--- src/rtl/alu_if.sv ---
// -----------------------------------------------------------------------------
// alu_if
//   Groups the operand/opcode inputs and the registered result outputs of the
//   4-bit ALU. The clock and reset are not part of the bundle; they stay as
//   plain ports on the ALU.
//
//   Signals
//     A        [3:0]  operand A
//     B        [3:0]  operand B
//     CarryIN         carry/borrow-in, also the bit shifted in by rotates
//     opCodeA  [2:0]  operation select
//     Y        [3:0]  registered result
//     CarryOUT        registered carry-out / shifted-out bit
//     overflow        registered two's-complement overflow flag
//
//   Modports
//     master : the side that drives operands and observes results
//     slave  : the ALU itself
// -----------------------------------------------------------------------------
interface alu_if;
  logic [3:0] A;
  logic [3:0] B;
  logic       CarryIN;
  logic [2:0] opCodeA;
  logic [3:0] Y;
  logic       CarryOUT;
  logic       overflow;

  modport master (
    output A, B, CarryIN, opCodeA,
    input  Y, CarryOUT, overflow
  );

  modport slave (
    input  A, B, CarryIN, opCodeA,
    output Y, CarryOUT, overflow
  );
endinterface

--- src/rtl/alu.sv ---
// -----------------------------------------------------------------------------
// alu
//   4-bit registered arithmetic/logic unit. The result, carry and signed
//   overflow are computed combinationally from the operands and registered on
//   every rising clock edge, so each result appears one clock after its
//   operands are sampled. A new operation is accepted every cycle.
//
//   Ports
//     clk   in   rising-edge clock
//     rst   in   asynchronous, active-high reset; clears Y, CarryOUT, overflow
//     bus   slave side of alu_if (A, B, CarryIN, opCodeA in; Y, CarryOUT,
//           overflow out)
//
//   Opcodes
//     000 ADD  {C,R} = A + B + CarryIN
//     001 SUB  {C,R} = A + ~B + CarryIN   (CarryIN=1 gives A-B, C=1 = no borrow)
//     010 AND  011 OR  100 XOR  101 NOT(A)
//     110 RLC  R = {A[2:0],CarryIN}, C = A[3]
//     111 RRC  R = {CarryIN,A[3:1]}, C = A[0]
// -----------------------------------------------------------------------------
module alu (
  input  logic  clk,
  input  logic  rst,
  alu_if.slave  bus
);

  typedef enum logic [2:0] {
    OP_ADD = 3'b000,
    OP_SUB = 3'b001,
    OP_AND = 3'b010,
    OP_OR  = 3'b011,
    OP_XOR = 3'b100,
    OP_NOT = 3'b101,
    OP_RLC = 3'b110,
    OP_RRC = 3'b111
  } op_e;

  op_e        op_s;
  logic [4:0] add_sum_s;
  logic [4:0] sub_sum_s;

  logic [3:0] y_d;
  logic       c_d;
  logic       v_d;

  logic [3:0] y_q;
  logic       c_q;
  logic       v_q;

  assign op_s = op_e'(bus.opCodeA);

  // Subtraction reuses the adder form with B inverted; bit 4 is the carry
  // (1 = no borrow when CarryIN=1).
  assign add_sum_s = {1'b0, bus.A} + {1'b0, bus.B}  + {4'b0000, bus.CarryIN};
  assign sub_sum_s = {1'b0, bus.A} + {1'b0, ~bus.B} + {4'b0000, bus.CarryIN};

  // Next result, carry and overflow for the selected operation.
  always_comb begin
    y_d = 4'b0000;
    c_d = 1'b0;
    v_d = 1'b0;
    case (op_s)
      OP_ADD: begin
        y_d = add_sum_s[3:0];
        c_d = add_sum_s[4];
        // Overflow: like-signed operands producing a differently-signed result.
        v_d = (bus.A[3] == bus.B[3]) & (add_sum_s[3] != bus.A[3]);
      end
      OP_SUB: begin
        y_d = sub_sum_s[3:0];
        c_d = sub_sum_s[4];
        // Overflow: unlike-signed operands and result sign differs from A.
        v_d = (bus.A[3] != bus.B[3]) & (sub_sum_s[3] != bus.A[3]);
      end
      OP_AND: y_d = bus.A & bus.B;
      OP_OR:  y_d = bus.A | bus.B;
      OP_XOR: y_d = bus.A ^ bus.B;
      OP_NOT: y_d = ~bus.A;
      OP_RLC: begin
        y_d = {bus.A[2:0], bus.CarryIN};
        c_d = bus.A[3];
      end
      OP_RRC: begin
        y_d = {bus.CarryIN, bus.A[3:1]};
        c_d = bus.A[0];
      end
      default: begin
        y_d = 4'b0000;
        c_d = 1'b0;
        v_d = 1'b0;
      end
    endcase
  end

  // Output registers; reset clears them immediately, independent of clk.
  always_ff @(posedge clk or posedge rst) begin
    if (rst) begin
      y_q <= 4'b0000;
      c_q <= 1'b0;
      v_q <= 1'b0;
    end else begin
      y_q <= y_d;
      c_q <= c_d;
      v_q <= v_d;
    end
  end

  assign bus.Y        = y_q;
  assign bus.CarryOUT = c_q;
  assign bus.overflow = v_q;

endmodule

--- src/flat_wrapper.sv ---
// flat-port wrapper written by rule: the top's interface ports become plain ports
module alu_flat 
  (clk, rst, bus_A, bus_B, bus_CarryIN, bus_opCodeA, bus_Y, bus_CarryOUT, bus_overflow);
  alu_if bus_i ();
  input  logic clk;
  input  logic rst;
  input wire logic [$bits(bus_i.A)-1:0] bus_A;
  input wire logic [$bits(bus_i.B)-1:0] bus_B;
  input wire logic [$bits(bus_i.CarryIN)-1:0] bus_CarryIN;
  input wire logic [$bits(bus_i.opCodeA)-1:0] bus_opCodeA;
  output wire logic [$bits(bus_i.Y)-1:0] bus_Y;
  output wire logic [$bits(bus_i.CarryOUT)-1:0] bus_CarryOUT;
  output wire logic [$bits(bus_i.overflow)-1:0] bus_overflow;
  assign bus_i.A = bus_A;
  assign bus_i.B = bus_B;
  assign bus_i.CarryIN = bus_CarryIN;
  assign bus_i.opCodeA = bus_opCodeA;
  assign bus_Y = bus_i.Y;
  assign bus_CarryOUT = bus_i.CarryOUT;
  assign bus_overflow = bus_i.overflow;
  alu u_core (.clk(clk), .rst(rst), .bus(bus_i));
endmodule
--- config.mk ---
export PLATFORM = ihp-sg13g2
export DESIGN_NAME = alu_flat
export DESIGN_NICKNAME = d
export VERILOG_FILES = /design/src/rtl/alu_if.sv /design/src/rtl/alu.sv /design/src/flat_wrapper.sv
export SDC_FILE = /design/constraint.sdc
export NUM_CORES = 1
export LEC_CHECK = 0
export BUFFER_PORTS_ARGS = -buffer_cell sg13g2_buf_4
export CAP_MARGIN = 20
export CORE_MARGIN = 20
export CORE_UTILIZATION = 35
export CTS_BUF_LIST = sg13g2_buf_16
export CTS_CLUSTER_DIAMETER = 200
export DETAILED_ROUTE_END_ITERATION = 16
export GPL_ROUTABILITY_DRIVEN = 0
export PLACE_DENSITY = 0.63
export SLEW_MARGIN = 20
export SYNTH_ARGS = -nofsm -noshare
export SYNTH_HDL_FRONTEND = slang
export SYNTH_SLANG_ARGS = --single-unit
export TNS_END_PERCENT = 5
--- constraint.sdc ---
create_clock -name clk -period 1.75 [get_ports clk]
set_input_delay 0.0875 -clock clk [delete_from_list [all_inputs] [get_ports clk]]
set_output_delay 0.0875 -clock clk [all_outputs]
set_load 0.05 [all_outputs]
## Yosys cells after proc, flatten, opt, wreduce, memory -nomap -nowiden

Index checks and enable logic that the tools add are counted.

| storage, ports and cells | value |
|---|---|
| input port bits | 14 |
| logic and storage cells | 29 |
| output and inout bits | 6 |
| register bits after elaboration | 6 |

| operators by class | value |
|---|---|
| reductions and logical operators | 1 |
| mux-type cells | 3 |
| equal/unequal tests | 11 |
| bitwise gates (word level) | 7 |
| add/subtract/negate cells | 4 |

Operators by type and width:

| kind | count |
|---|---|
| 4-bit one-hot mux with 8 select lines | 1 |
| 3-bit == test, second input constant | 4 |
| 4-bit by 4-bit adder with 5-bit output | 2 |
| 5-bit by 1-bit adder with 5-bit output | 2 |
| 4-bit inverter | 2 |
| 3-bit by 2-bit == test with 1-bit output, second input constant | 2 |
| 4-bit AND | 1 |
| 4-bit bitwise OR | 1 |
| 1-bit one-hot mux with 4 select lines | 1 |
| 4-bit XOR | 1 |
| 3-bit by 1-bit == test with 1-bit output, second input constant | 1 |
| 3-bit zero test | 1 |
| 1-bit != test | 3 |
| 1-bit AND | 2 |
| 1-bit one-hot mux with 2 select lines | 1 |
| 1-bit == test | 1 |

## Depth between registers and ports, before layout

Gate-level depths: netlist of the first run.

| depth | value |
|---|---|
| depth in word-level cells | 6 |
| mapped depth | 6 |
| gate-level depth less buffers | 5 |

## Worst setup path before layout of the first run

Ideal clock, no wire load.

| path | value |
|---|---|
| kind | input-to-reg |
| from | input bus_CarryIN |
| to | register u_core.v_q (netlist: u_core.bus.overflow) |
| stages on the path | 6 |
| buffers on the path | 1 |
| path slack | 0.743 ns |
| setup time | 0.127 ns |
| data required time | 1.623 ns |
| arrival time | 0.880 ns |
| path through | buf_16 > nand2_2 > nand4_1 > a221oi_1 > mux2_2 > o21ai_1 |

| between the ends | value |
|---|---|
| cells in the longest elaborated chain, start to end | 4 |
| elaborated cells between the ends (all ways) | 7 |
| those cells by class | add/sub: 2; eq/ne: 2; mux: 1; bitwise: 2 |

RTL lines:

| what | line | text |
|---|---|---|
| start: declaration | flat_wrapper.sv:9 | `input wire logic [$bits(bus_i.CarryIN)-1:0] bus_CarryIN;` |
| 5-bit by 1-bit adder with 5-bit output, on equally long branches | alu.sv:55, alu.sv:54 |  |
| 1-bit != test, on equally long branches | alu.sv:73, alu.sv:67 |  |
| 1-bit AND, on equally long branches | alu.sv:73, alu.sv:67 |  |
| 1-bit one-hot mux with 2 select lines (*) | alu.sv:62 | `case (op_s)` |
| via u_core.v_d | alu.sv:44 | `logic v_d;` |
| end signal: assignment | alu.sv:104 | `v_q <= v_d;` |
| end: declaration | alu.sv:48 | `logic v_q;` |

Mark *: on every way through the listed nets, which the timed path passes. The rest lies on a longest branch.

## Worst setup path in the final report of the first run

| path | value |
|---|---|
| from | input bus_B[0] |
| to | register u_core.v_q (netlist: u_core.bus.overflow) |

| between the ends | value |
|---|---|
| cells in the longest elaborated chain, start to end | 6 |
| elaborated cells between the ends (all ways) | 10 |
| those cells by class | add/sub: 4; eq/ne: 2; mux: 1; bitwise: 3 |

RTL lines:

| what | line | text |
|---|---|---|
| start: declaration | flat_wrapper.sv:8 | `input wire logic [$bits(bus_i.B)-1:0] bus_B;` |
| 4-bit inverter | alu.sv:55 | `assign sub_sum_s = {1'b0, bus.A} + {1'b0, ~bus.B} + {4'b0000, bus.CarryIN};` |
| 4-bit by 4-bit adder with 5-bit output | alu.sv:55 |  |
| 5-bit by 1-bit adder with 5-bit output | alu.sv:55 |  |
| 1-bit != test | alu.sv:73 | `v_d = (bus.A[3] != bus.B[3]) & (sub_sum_s[3] != bus.A[3]);` |
| 1-bit AND | alu.sv:73 |  |
| 1-bit one-hot mux with 2 select lines (*) | alu.sv:62 |  |
| via u_core.v_d | alu.sv:44 |  |

Marked as above.

==> reports/summary.txt, run 1 <==
Comb power frac: 27.7%
post-CTS setup buffers: 0
Final nets: 192
most frequent cell after synthesis: o21ai_1
total number of vias: 1119
fmax: 812 MHz
Routed Antenna Nets: 0
Setup TNS Final: 0 ns
Util after Layout: 44.0%
Bufs on Longest Clock Path: 2
antenna violations before repair: 0
Synth Instances: 154
Clock Sinks: 6
critical path capture point type: flop
share of cells above drive strength 1: 15.3%
DRT iter0 DRCs: 176
Worst Path Arrival: 1.22 ns
Critical Path RT: 1.74 ns
vias in the first global route: 1108
Final min period: 1.23 ns
CTS buffer count: 3
Slew Viols, Final: 0
synth unique cells: 31
drc violations: 0
tap cell count: 0
pin count of the biggest net entering global routing: 9
post-CTS sizing: 0
Power Internal: 0.000533 W
Initial Util: 37.2%
Remaining Overflow, GRT: 0
DR pass1 iterations: 4
row count: 18
post-synth net total: 168
core area: 0.00483 mm²
Final Hold Fails: 0
DRT Metal2 WL: 2.07 mm
HP Class: in2reg
Mapped Area: 0.00180 mm²
final setup fails: 0
first-pass GRT wire length: 6.65 mm
Final period util: 70.4%
dominant synthesized flop cell: dfrbpq_1
top cell type's share of synthesized area: 16.4%
root buf cell: buf_16
Net Sw Frac: 24.1%
CTS clk-pin slew, worst paths: 0.02 ns
WL Metal3: 1.78 mm
CTS tree: done
RSZ-0062 raised after global routing: false
Avg Cell Area, Syn: 11.7 µm²
top cells by area, synth: dfrbpq_1 (16%), o21ai_1 (9.6%), nand2_1 (6.5%)
H-tree Lvls: 1
vias per inst: 6.36
Power Dens Cells: 330 mW/mm²
Synth warnings: 1
full die area: 0.0125 mm²
CP Class: in2reg
port buffer count: 19
per-cell routed wire length: 22.6 µm
Peak VDD IR: 1.08 mV
dominant cell type by area after synthesis: dfrbpq_1
Max-slew headroom: 90.3%
Psw: 0.000170 W
die height: 112 µm
pins over their fanout limit: 0
sequential share of power: 29.4%
P_leak: 180 nW
Clk network pwr share: 43.0%
Final HPWL DP: 3.30 mm
I/O pins: 20
sequential fraction of the synthesis area: 16.4%
Metal4 WL post-DR: 118 µm
most frequent cells after synthesis: o21ai_1 (19), nand2_1 (16), nor2_1 (13)
Slew @ Worst Pin: 0.243 ns
Critical Path Start Type: input port
status: completed
GRT Total Usage: 4.62%
drt total wl: 3.97 mm
hold_buf cts: 0
Max Cap Viol: 0
synth-to-layout area growth: 18.4%
CP Max Fanout: 8
#FFs+latches synth: 6
ant diodes: 0
Die Wd: 112 µm
[registers in the layout, summed over array words and instances (netlist names)]
| register | count |
|---|---|
| u_core.bus.overflow | 1 |
| u_core.bus.CarryOUT | 1 |
| u_core.bus.Y | 4 |
[area by class of cell]
cell class	count	area, µm²
Inverter	9	49.0
Sequential cell	6	294
Fill cell	314	2710
Timing Repair Buffer	30	356
Multi-Input combinational cell	128	1290
Clock buffer	3	136
[kinds of logic after synthesis]
| group | share of synthesized area [%] |
|---|---|
| flip-flops | 16.4 |
| XOR/XNOR | 4.85 |
| AO/OA/AOI/OAI | 26.4 |
| AND/OR/NAND/NOR | 35.5 |
| buffers and inverters | 11.7 |
| multiplexers | 5.25 |
[per-stage QoR]
step | setup slack, ns | cells | total power [W] | cell area (µm²) | hold slack (ns)
after floorplan | 0.743 | 154 | 0.000344 | 1800 | 0.273
after global placement | 0.428 | 173 | 0.000399 | 1990 | 0.285
after detailed placement | 0.398 | 173 | 0.000401 | 1990 | 0.288
after CTS | 0.521 | 176 | 0.000706 | 2130 | 0.165
after global routing | 0.418 | 176 | 0.000731 | 2130 | 0.180
final | 0.518 | 176 | 0.000703 | 2130 | 0.167
[critical path, stage by stage]
cell and delay [ns]:
buf_4 0.08, buf_1 0.14, nand2b_1 0.11, nand4_1 0.20, a221oi_1 0.28, mux2_2 0.23
o21ai_1 0.08
[placed cells by master (no fill, tap or decap), types with 2 or more instances in the layout]
master	synthesis	routed
o21ai_1	19	19
buf_4	3	19
nand2_1	16	16
nor2_1	13	13
buf_1	3	11
inv_1	9	9
nand2b_1	8	8
a21oi_1	8	8
a221oi_1	7	7
a22oi_1	7	7
nor2b_1	6	6
nor3_1	6	6
dfrbpq_1	6	6
nand3_1	4	4
a21o_1	4	4
nor4_1	4	4
and2_1	4	4
nand4_1	3	3
xnor2_1	3	3
or2_1	3	3
mux2_1	3	3
xor2_1	3	3
buf_16	1	3
mux2_2	2	2
[metal layers]
layer / vias up / track usage (%) / share of wire (%)
Metal1: 593 / - / -
Metal2: 500 / 12.7 / 52
Metal3: 26 / 6.63 / 45
Metal4: 0 / 0 / 3.0
Metal5: - / 0 / 0
[power groups by stage]
stage | clock network (W) | logic, W | registers (W)
detailed placement | 0 | 0.000193 | 0.000207
floorplan | 0 | 0.000111 | 0.000233
CTS | 0.000305 | 0.000194 | 0.000207
global placement | 0 | 0.000192 | 0.000207
global route | 0.000311 | 0.000213 | 0.000207
finish | 0.000302 | 0.000194 | 0.000206
[path summary, 6_finish.rpt]
path | cells after the start | slack [ns] | endpoint | from
setup / recovery | 7 | 0.52 | u_core.bus.overflow$_DFF_PP0_ | bus_B[0]
hold / removal | 2 | 0.17 | u_core.bus.Y[0]$_DFF_PP0_ | bus_opCodeA[2]
max in group asynchronous | 2 | 1.44 | u_core.bus.Y[0]$_DFF_PP0_ | rst
min in group asynchronous | 2 | 0.29 | u_core.bus.Y[1]$_DFF_PP0_ | rst
No activity file was read; power rests on OpenSTA's default activity.
==> run 2, diff against run 1 <==
--- a/config.mk
+++ b/config.mk
@@ -13,7 +13,7 @@
 export CTS_CLUSTER_DIAMETER = 200
 export DETAILED_ROUTE_END_ITERATION = 16
 export GPL_ROUTABILITY_DRIVEN = 0
-export PLACE_DENSITY = 0.63
+export PLACE_DENSITY = 0.65
 export SLEW_MARGIN = 20
 export SYNTH_ARGS = -nofsm -noshare
 export SYNTH_HDL_FRONTEND = slang
==> constraint.sdc (replaced) <==
create_clock -name clk -period 1.1 [get_ports clk]
set_input_delay 0.055 -clock clk [delete_from_list [all_inputs] [get_ports clk]]
set_output_delay 0.055 -clock clk [all_outputs]
set_load 0.05 [all_outputs]
==> run 2 against run 1 <==
Effect of this change: final area grew 2.7%; via count grew 6.3%; flip-flop and latch count is the same; wire length shrank 0.48%; critical path type unchanged; largest cell class unchanged.
==> reports/summary.txt, run 2 (same netlist as run 1, synthesis figures left out) <==
status: completed (unchanged)
vias in the first global route: 1126 (was 1108)
P_leak: 177 nW (was 180 nW)
tap cell count: 0 (unchanged)
GRT Total Usage: 4.47% (was 4.62%)
Final Hold Fails: 0 (unchanged)
Psw: 0.000270 W (was 0.000170 W)
DR pass1 iterations: 4 (unchanged)
vias per inst: 6.46 (was 6.36)
Critical Path Start Type: input port (unchanged)
Power Internal: 0.000853 W (was 0.000533 W)
CP Max Fanout: 7 (was 8)
FILL cells: 314 (unchanged)
Bufs on Longest Clock Path: 2 (unchanged)
Worst Path Arrival: 0.92 ns (was 1.22 ns)
final setup fails: 0 (unchanged)
root buf cell: buf_16 (unchanged)
Slew Viols, Final: 0 (unchanged)
row count: 18 (unchanged)
ant diodes: 0 (unchanged)
per-cell routed wire length: 21.5 µm (was 22.6 µm)
Peak VDD IR: 3.38 mV (was 1.08 mV)
first-pass GRT wire length: 6.51 mm (was 6.65 mm)
Metal4 WL post-DR: 170 µm (was 118 µm)
Final HPWL DP: 3.31 mm (was 3.30 mm)
pins over their fanout limit: 0 (unchanged)
CTS clk-pin slew, worst paths: 0.02 ns (about the same)
commonest cells after routing, fill and taps aside: o21ai_1 (19), buf_4 (19), buf_1 (19) (was o21ai_1 (19), buf_4 (19), nand2_1 (16))
Initial Util: 37.2% (unchanged)
final std cells w/o fill: 184 (was 176)
Final min period: 0.929 ns
Max-slew headroom: 90.7% (was 90.3%)
total number of vias: 1189 (was 1119)
Critical Path RT: 1.09 ns (was 1.74 ns)
Net Sw Frac: 24.0% (was 24.1%)
HP Class: in2reg (unchanged)
port buffer count: 19 (unchanged)
RSZ-0062 raised after global routing: false (unchanged)
hold_buf cts: 0 (unchanged)
drt total wl: 3.95 mm (was 3.97 mm)
Die Wd: 112 µm (unchanged)
antenna violations before repair: 0 (unchanged)
share of cells above drive strength 1: 14.7% (was 15.3%)
die height: 112 µm (unchanged)
core area: 0.00483 mm² (unchanged)
Place WS: 0.0522 ns (was 0.398 ns)
I/O pins: 20 (unchanged)
max reg flops: 4 (unchanged)
Setup TNS Final: 0 ns (unchanged)
final setup margin: 0.171 ns (was 0.518 ns)
Slew @ Worst Pin: 0.233 ns (was 0.243 ns)
drc violations: 0 (unchanged)
CTS tree: done (unchanged)
Power Total: 0.00112 W (was 0.000703 W)
Clock Sinks: 6 (unchanged)
sequential share of power: 29.3% (was 29.4%)
DRT Metal2 WL: 2.00 mm (was 2.07 mm)
Comb power frac: 28.0% (was 27.7%)
Max Cap Viol: 0 (unchanged)
critical path capture point type: flop (unchanged)
Final period util: 84.5%
Clk network pwr share: 42.7% (was 43.0%)
post-CTS setup buffers: 0 (unchanged)
full die area: 0.0125 mm² (unchanged)
DRT iter0 DRCs: 105 (was 176)
dpl cells: 181 (was 173)
Routed Antenna Nets: 0 (unchanged)
H-tree Lvls: 1 (unchanged)
WL Metal3: 1.78 mm (about the same)
CTS buffer count: 3 (unchanged)
pin count of the biggest net entering global routing: 9 (unchanged)
Remaining Overflow, GRT: 0 (unchanged)
fmax: 1080 MHz
Final nets: 200 (was 192)
Util after Layout: 45.2% (was 44.0%)
synth-to-layout area growth: 21.6% (was 18.4%)
CP Class: in2reg (unchanged)
post-CTS sizing: 0 (unchanged)
Power Dens Cells: 514 mW/mm² (was 330 mW/mm²)
==> run 2: worst max-delay path, stage by stage <==
cell and delay, ns:
buf_4 0.08, nand2b_2 0.09, nand4_1 0.13, a221oi_1 0.26
mux2_2 0.23, o21ai_1 0.07
==> run 2: final cells by class <==
class | instances | area, µm² | share of cell area (%)
Timing Repair Buffer | 38 | 414 | 18.9
Multi-Input combinational cell | 128 | 1290 | 59.1
Sequential cell | 6 | 294 | 13.5
Inverter | 9 | 49.0 | 2.24
Clock buffer | 3 | 136 | 6.23
==> run 2: power by group through the flow <==
stage / logic [W] / registers [W] / clock network [W]
after floorplan: 0.000177 / 0.000371 / 0
after detailed placement: 0.000313 / 0.000330 / 0
after global placement: 0.000311 / 0.000330 / 0
after global routing: 0.000344 / 0.000329 / 0.000493
after CTS: 0.000314 / 0.000329 / 0.000485
final: 0.000315 / 0.000329 / 0.000479
==> run 2: worst paths after layout <==
| check | slack, ns | start | end | cells after the start |
|---|---|---|---|---|
| min | 0.14 | bus_opCodeA[2] | u_core.bus.Y[0]$_DFF_PP0_ | 2 |
| min in group asynchronous | 0.26 | rst | u_core.bus.overflow$_DFF_PP0_ | 2 |
| max | 0.17 | bus_B[1] | u_core.bus.overflow$_DFF_PP0_ | 6 |
| max in group asynchronous | 0.82 | rst | u_core.bus.Y[0]$_DFF_PP0_ | 2 |
==> run 2: metrics by stage <==
| step | hold slack (ns) | area (µm²) |
|---|---|---|
| after floorplan | 0.240 | 1800 |
| after CTS | 0.137 | 2180 |
| after global routing | 0.151 | 2180 |
| final | 0.139 | 2180 |
| after detailed placement | 0.259 | 2050 |
| after global placement | 0.268 | 2050 |
==> run 2: routing by layer <==
layer,track usage [%],share of wire (%)
Metal5,0,0
Metal4,0,4.3
Metal3,6.60,45
Metal2,12.0,51
==> run 3, diff against run 2 <==
--- a/config.mk
+++ b/config.mk
@@ -5,13 +5,14 @@
 export SDC_FILE = /design/constraint.sdc
 export NUM_CORES = 1
 export LEC_CHECK = 0
+export ABC_AREA = 1
 export BUFFER_PORTS_ARGS = -buffer_cell sg13g2_buf_4
 export CAP_MARGIN = 20
-export CORE_MARGIN = 20
-export CORE_UTILIZATION = 35
+export CORE_AREA = 20 20 83 86
 export CTS_BUF_LIST = sg13g2_buf_16
 export CTS_CLUSTER_DIAMETER = 200
 export DETAILED_ROUTE_END_ITERATION = 16
+export DIE_AREA = 0 0 103 106
 export GPL_ROUTABILITY_DRIVEN = 0
 export PLACE_DENSITY = 0.65
 export SLEW_MARGIN = 20
==> constraint.sdc (replaced) <==
create_clock -name clk -period 0.84 [get_ports clk]
set_input_delay 0.042 -clock clk [delete_from_list [all_inputs] [get_ports clk]]
set_output_delay 0.042 -clock clk [all_outputs]
set_load 0.05 [all_outputs]
==> run 3 against run 2 <==
Effect of this change: count of clock-buffer cells in the layout is the same; synthesized cell count fell by 21%; sequential share of layout area rose by 1.8 points; core utilization increased by 5.8 points; combinational power grew 14%; worst setup slack worse by 0.080 ns; via count fell by 24%; flip-flop and latch count unchanged; critical path depth rose by 3; worst hold slack better by 0.054 ns; critical path type unchanged; largest cell class unchanged.
==> reports/summary.txt, run 3 <==
status: completed (unchanged)
full die area: 0.0109 mm² (was 0.0125 mm²)
Remaining Overflow, GRT: 0 (unchanged)
most frequent cells after synthesis: inv_1 (24), nand2_1 (21), nand3_1 (13) (was o21ai_1 (19), nand2_1 (16), nor2_1 (13))
most frequent cell after synthesis: inv_1 (was o21ai_1)
Mapped Area: 0.00129 mm² (was 0.00180 mm²)
final setup margin: 0.0904 ns (was 0.171 ns)
top cells by area, synth: dfrbpq_1 (23%), nand2_1 (12%), inv_1 (10%) (was dfrbpq_1 (16%), o21ai_1 (9.6%), nand2_1 (6.5%))
Final HPWL DP: 2.66 mm (was 3.31 mm)
P_leak: 125 nW (was 177 nW)
die height: 106 µm (was 112 µm)
CTS clk-pin slew, worst paths: 0.02 ns (about the same)
drt total wl: 3.06 mm (was 3.95 mm)
Initial Util: 34.2% (was 37.2%)
first-pass GRT wire length: 5.21 mm (was 6.51 mm)
final setup fails: 0 (unchanged)
I/O pins: 20 (unchanged)
top cell type's share of synthesized area: 22.8% (was 16.4%)
Max-slew headroom: 90.4% (was 90.7%)
#FFs+latches synth: 6 (unchanged)
drc violations: 0 (unchanged)
Worst Path Arrival: 0.75 ns (was 0.92 ns)
Avg Cell Area, Syn: 10.6 µm² (was 11.7 µm²)
ant diodes: 0 (unchanged)
post-synth net total: 136 (was 168)
Critical Path RT: 0.84 ns (was 1.09 ns)
DRT Metal2 WL: 1.58 mm (was 2.00 mm)
Critical Path Start Type: input port (unchanged)
Comb power frac: 25.4% (was 28.0%)
row count: 16 (was 18)
Slew @ Worst Pin: 0.240 ns (was 0.233 ns)
CP Class: in2reg (unchanged)
CTS buffer count: 3 (unchanged)
final std cells w/o fill: 166 (was 184)
fmax: 1330 MHz
hold_buf cts: 0 (unchanged)
Synth Instances: 122 (was 154)
synth unique cells: 22 (was 31)
Routed Antenna Nets: 0 (unchanged)
vias in the first global route: 936 (was 1126)
dominant cell type by area after synthesis: dfrbpq_1 (unchanged)
share of cells above drive strength 1: 25.9% (was 14.7%)
Peak VDD IR: 2.58 mV (was 3.38 mV)
Synth warnings: 1 (unchanged)
Final Hold Fails: 0 (unchanged)
port buffer count: 19 (unchanged)
tap cell count: 0 (unchanged)
Final nets: 182 (was 200)
pin count of the biggest net entering global routing: 7 (was 9)
CTS tree: done (unchanged)
critical path capture point type: flop (unchanged)
FILL cells: 253 (was 314)
sequential fraction of the synthesis area: 22.8% (was 16.4%)
total number of vias: 906 (was 1189)
CP Max Fanout: 3 (was 7)
Psw: 0.000313 W (was 0.000270 W)
root buf cell: buf_16 (unchanged)
Final min period: 0.750 ns
commonest non-fill, non-tap cell in the layout: inv_1
RSZ-0062 raised after global routing: true (was false)
dpl cells: 164 (was 181)
Clk network pwr share: 44.0% (was 42.7%)
commonest cells after routing, fill and taps aside: inv_1 (22), nand2_1 (21), buf_4 (17) (was o21ai_1 (19), buf_4 (19), buf_1 (19))
Util after Layout: 51.0% (was 45.2%)
post-CTS setup buffers: 0 (unchanged)
WL Metal3: 1.40 mm (was 1.78 mm)
Clock Sinks: 6 (unchanged)
Die Wd: 103 µm (was 112 µm)
antenna violations before repair: 0 (unchanged)
synth-to-layout area growth: 49.0% (was 21.6%)
Place WS: -0.0506 ns (was 0.0522 ns)
Final period util: 89.2%
per-cell routed wire length: 18.4 µm (was 21.5 µm)
pins over their fanout limit: 0 (unchanged)
core area: 0.00377 mm² (was 0.00483 mm²)
DR pass1 iterations: 4 (unchanged)
dominant synthesized flop cell: dfrbpq_1 (unchanged)
HP Class: in2reg (unchanged)
Slew Viols, Final: 0 (unchanged)
Net Sw Frac: 22.1% (was 24.0%)
Power Internal: 0.00110 W (was 0.000853 W)
H-tree Lvls: 1 (unchanged)
Bufs on Longest Clock Path: 2 (unchanged)
Max Cap Viol: 0 (unchanged)
Metal4 WL post-DR: 84 µm (was 170 µm)
Power Dens Cells: 735 mW/mm² (was 514 mW/mm²)
vias per inst: 5.46 (was 6.46)
GRT Total Usage: 4.26% (was 4.47%)
max reg flops: 4 (unchanged)
sequential share of power: 30.7% (was 29.3%)
DRT iter0 DRCs: 73 (was 105)
post-CTS sizing: 0 (unchanged)
[run 3: cell types whose count changed after synthesis, sizes merged, moves of 4 or more]
| cell | previous run | this run |
|---|---|---|
| nand2 | 17 | 29 |
| o21ai | 19 | 3 |
| a221oi | 7 | 2 |
| nand3 | 4 | 13 |
| nor4 | 4 | 0 |
| mux2 | 5 | 0 |
| inv | 9 | 25 |
| nand2b | 9 | 4 |
| nor2b | 6 | 0 |
| buf | 11 | 0 |
| nor2 | 13 | 9 |
[run 3: logic make-up (layout without fill, tap and decap cells)]
kind of cell	count (synthesis)	in the layout	share of synthesized area [%]
AO/OA/AOI/OAI	17	17	14.3
XOR/XNOR	3	3	3.37
buffers and inverters	25	69	10.7
flip-flops	6	6	22.8
AND/OR/NAND/NOR	71	71	48.9
[run 3: routing by layer]
layer	global-route usage, %	part of all wire (%)	up-vias
Metal1	-	-	499
Metal3	6.39	46	17
Metal2	11.4	52	390
Metal4	0	2.7	0
Metal5	0	0	-
[run 3: area by class of cell]
cell class,instances,area [µm²],area share [%]
multi-input cells,91,867,45.1
clock buffers,3,136,7.07
flip-flops and latches,6,294,15.3
repair buffers,41,486,25.3
inverters,25,142,7.35
[run 3: path summary, 6_finish.rpt]
check | from | to | cells past startpoint | slack, ns
setup / recovery | bus_B[1] | u_core.bus.CarryOUT$_DFF_PP0_ | 9 | 0.09
hold / removal | bus_A[3] | u_core.bus.Y[2]$_DFF_PP0_ | 3 | 0.19
max in group asynchronous | rst | u_core.bus.Y[0]$_DFF_PP0_ | 2 | 0.57
min in group asynchronous | rst | u_core.bus.CarryOUT$_DFF_PP0_ | 2 | 0.25
[run 3: through the flow]
stage / power (W) / area, µm² / TNS [ns] / hold WS (ns)
after floorplan: 0.000635 / 1290 / 0 / 0.181
after CTS: 0.00141 / 1880 / 0 / 0.194
after global placement: 0.000782 / 1750 / -0.0323 / 0.296
after global routing: 0.00148 / 1930 / -0.00678 / 0.218
after detailed placement: 0.000789 / 1750 / -0.132 / 0.298
final: 0.00142 / 1930 / 0 / 0.193
[run 3: critical path, cell delays in order]
cell and delay, ns:
buf_4 0.06, nor2_1 0.10, nor2_2 0.07, nand2_2 0.04, nand3_1 0.14, nand2_2 0.06
o21ai_1 0.08, a21oi_1 0.09, nand2_1 0.06
[run 3: power by group through the flow]
stage	clock [W]	combinational (W)	sequential, W
2_1_floorplan	0	0.000142	0.000493
3_3_place_gp	0	0.000346	0.000436
3_5_place_dp	0	0.000352	0.000437
4_1_cts	0.000626	0.000353	0.000435
5_1_grt	0.000643	0.000398	0.000436
6_report	0.000623	0.000359	0.000434
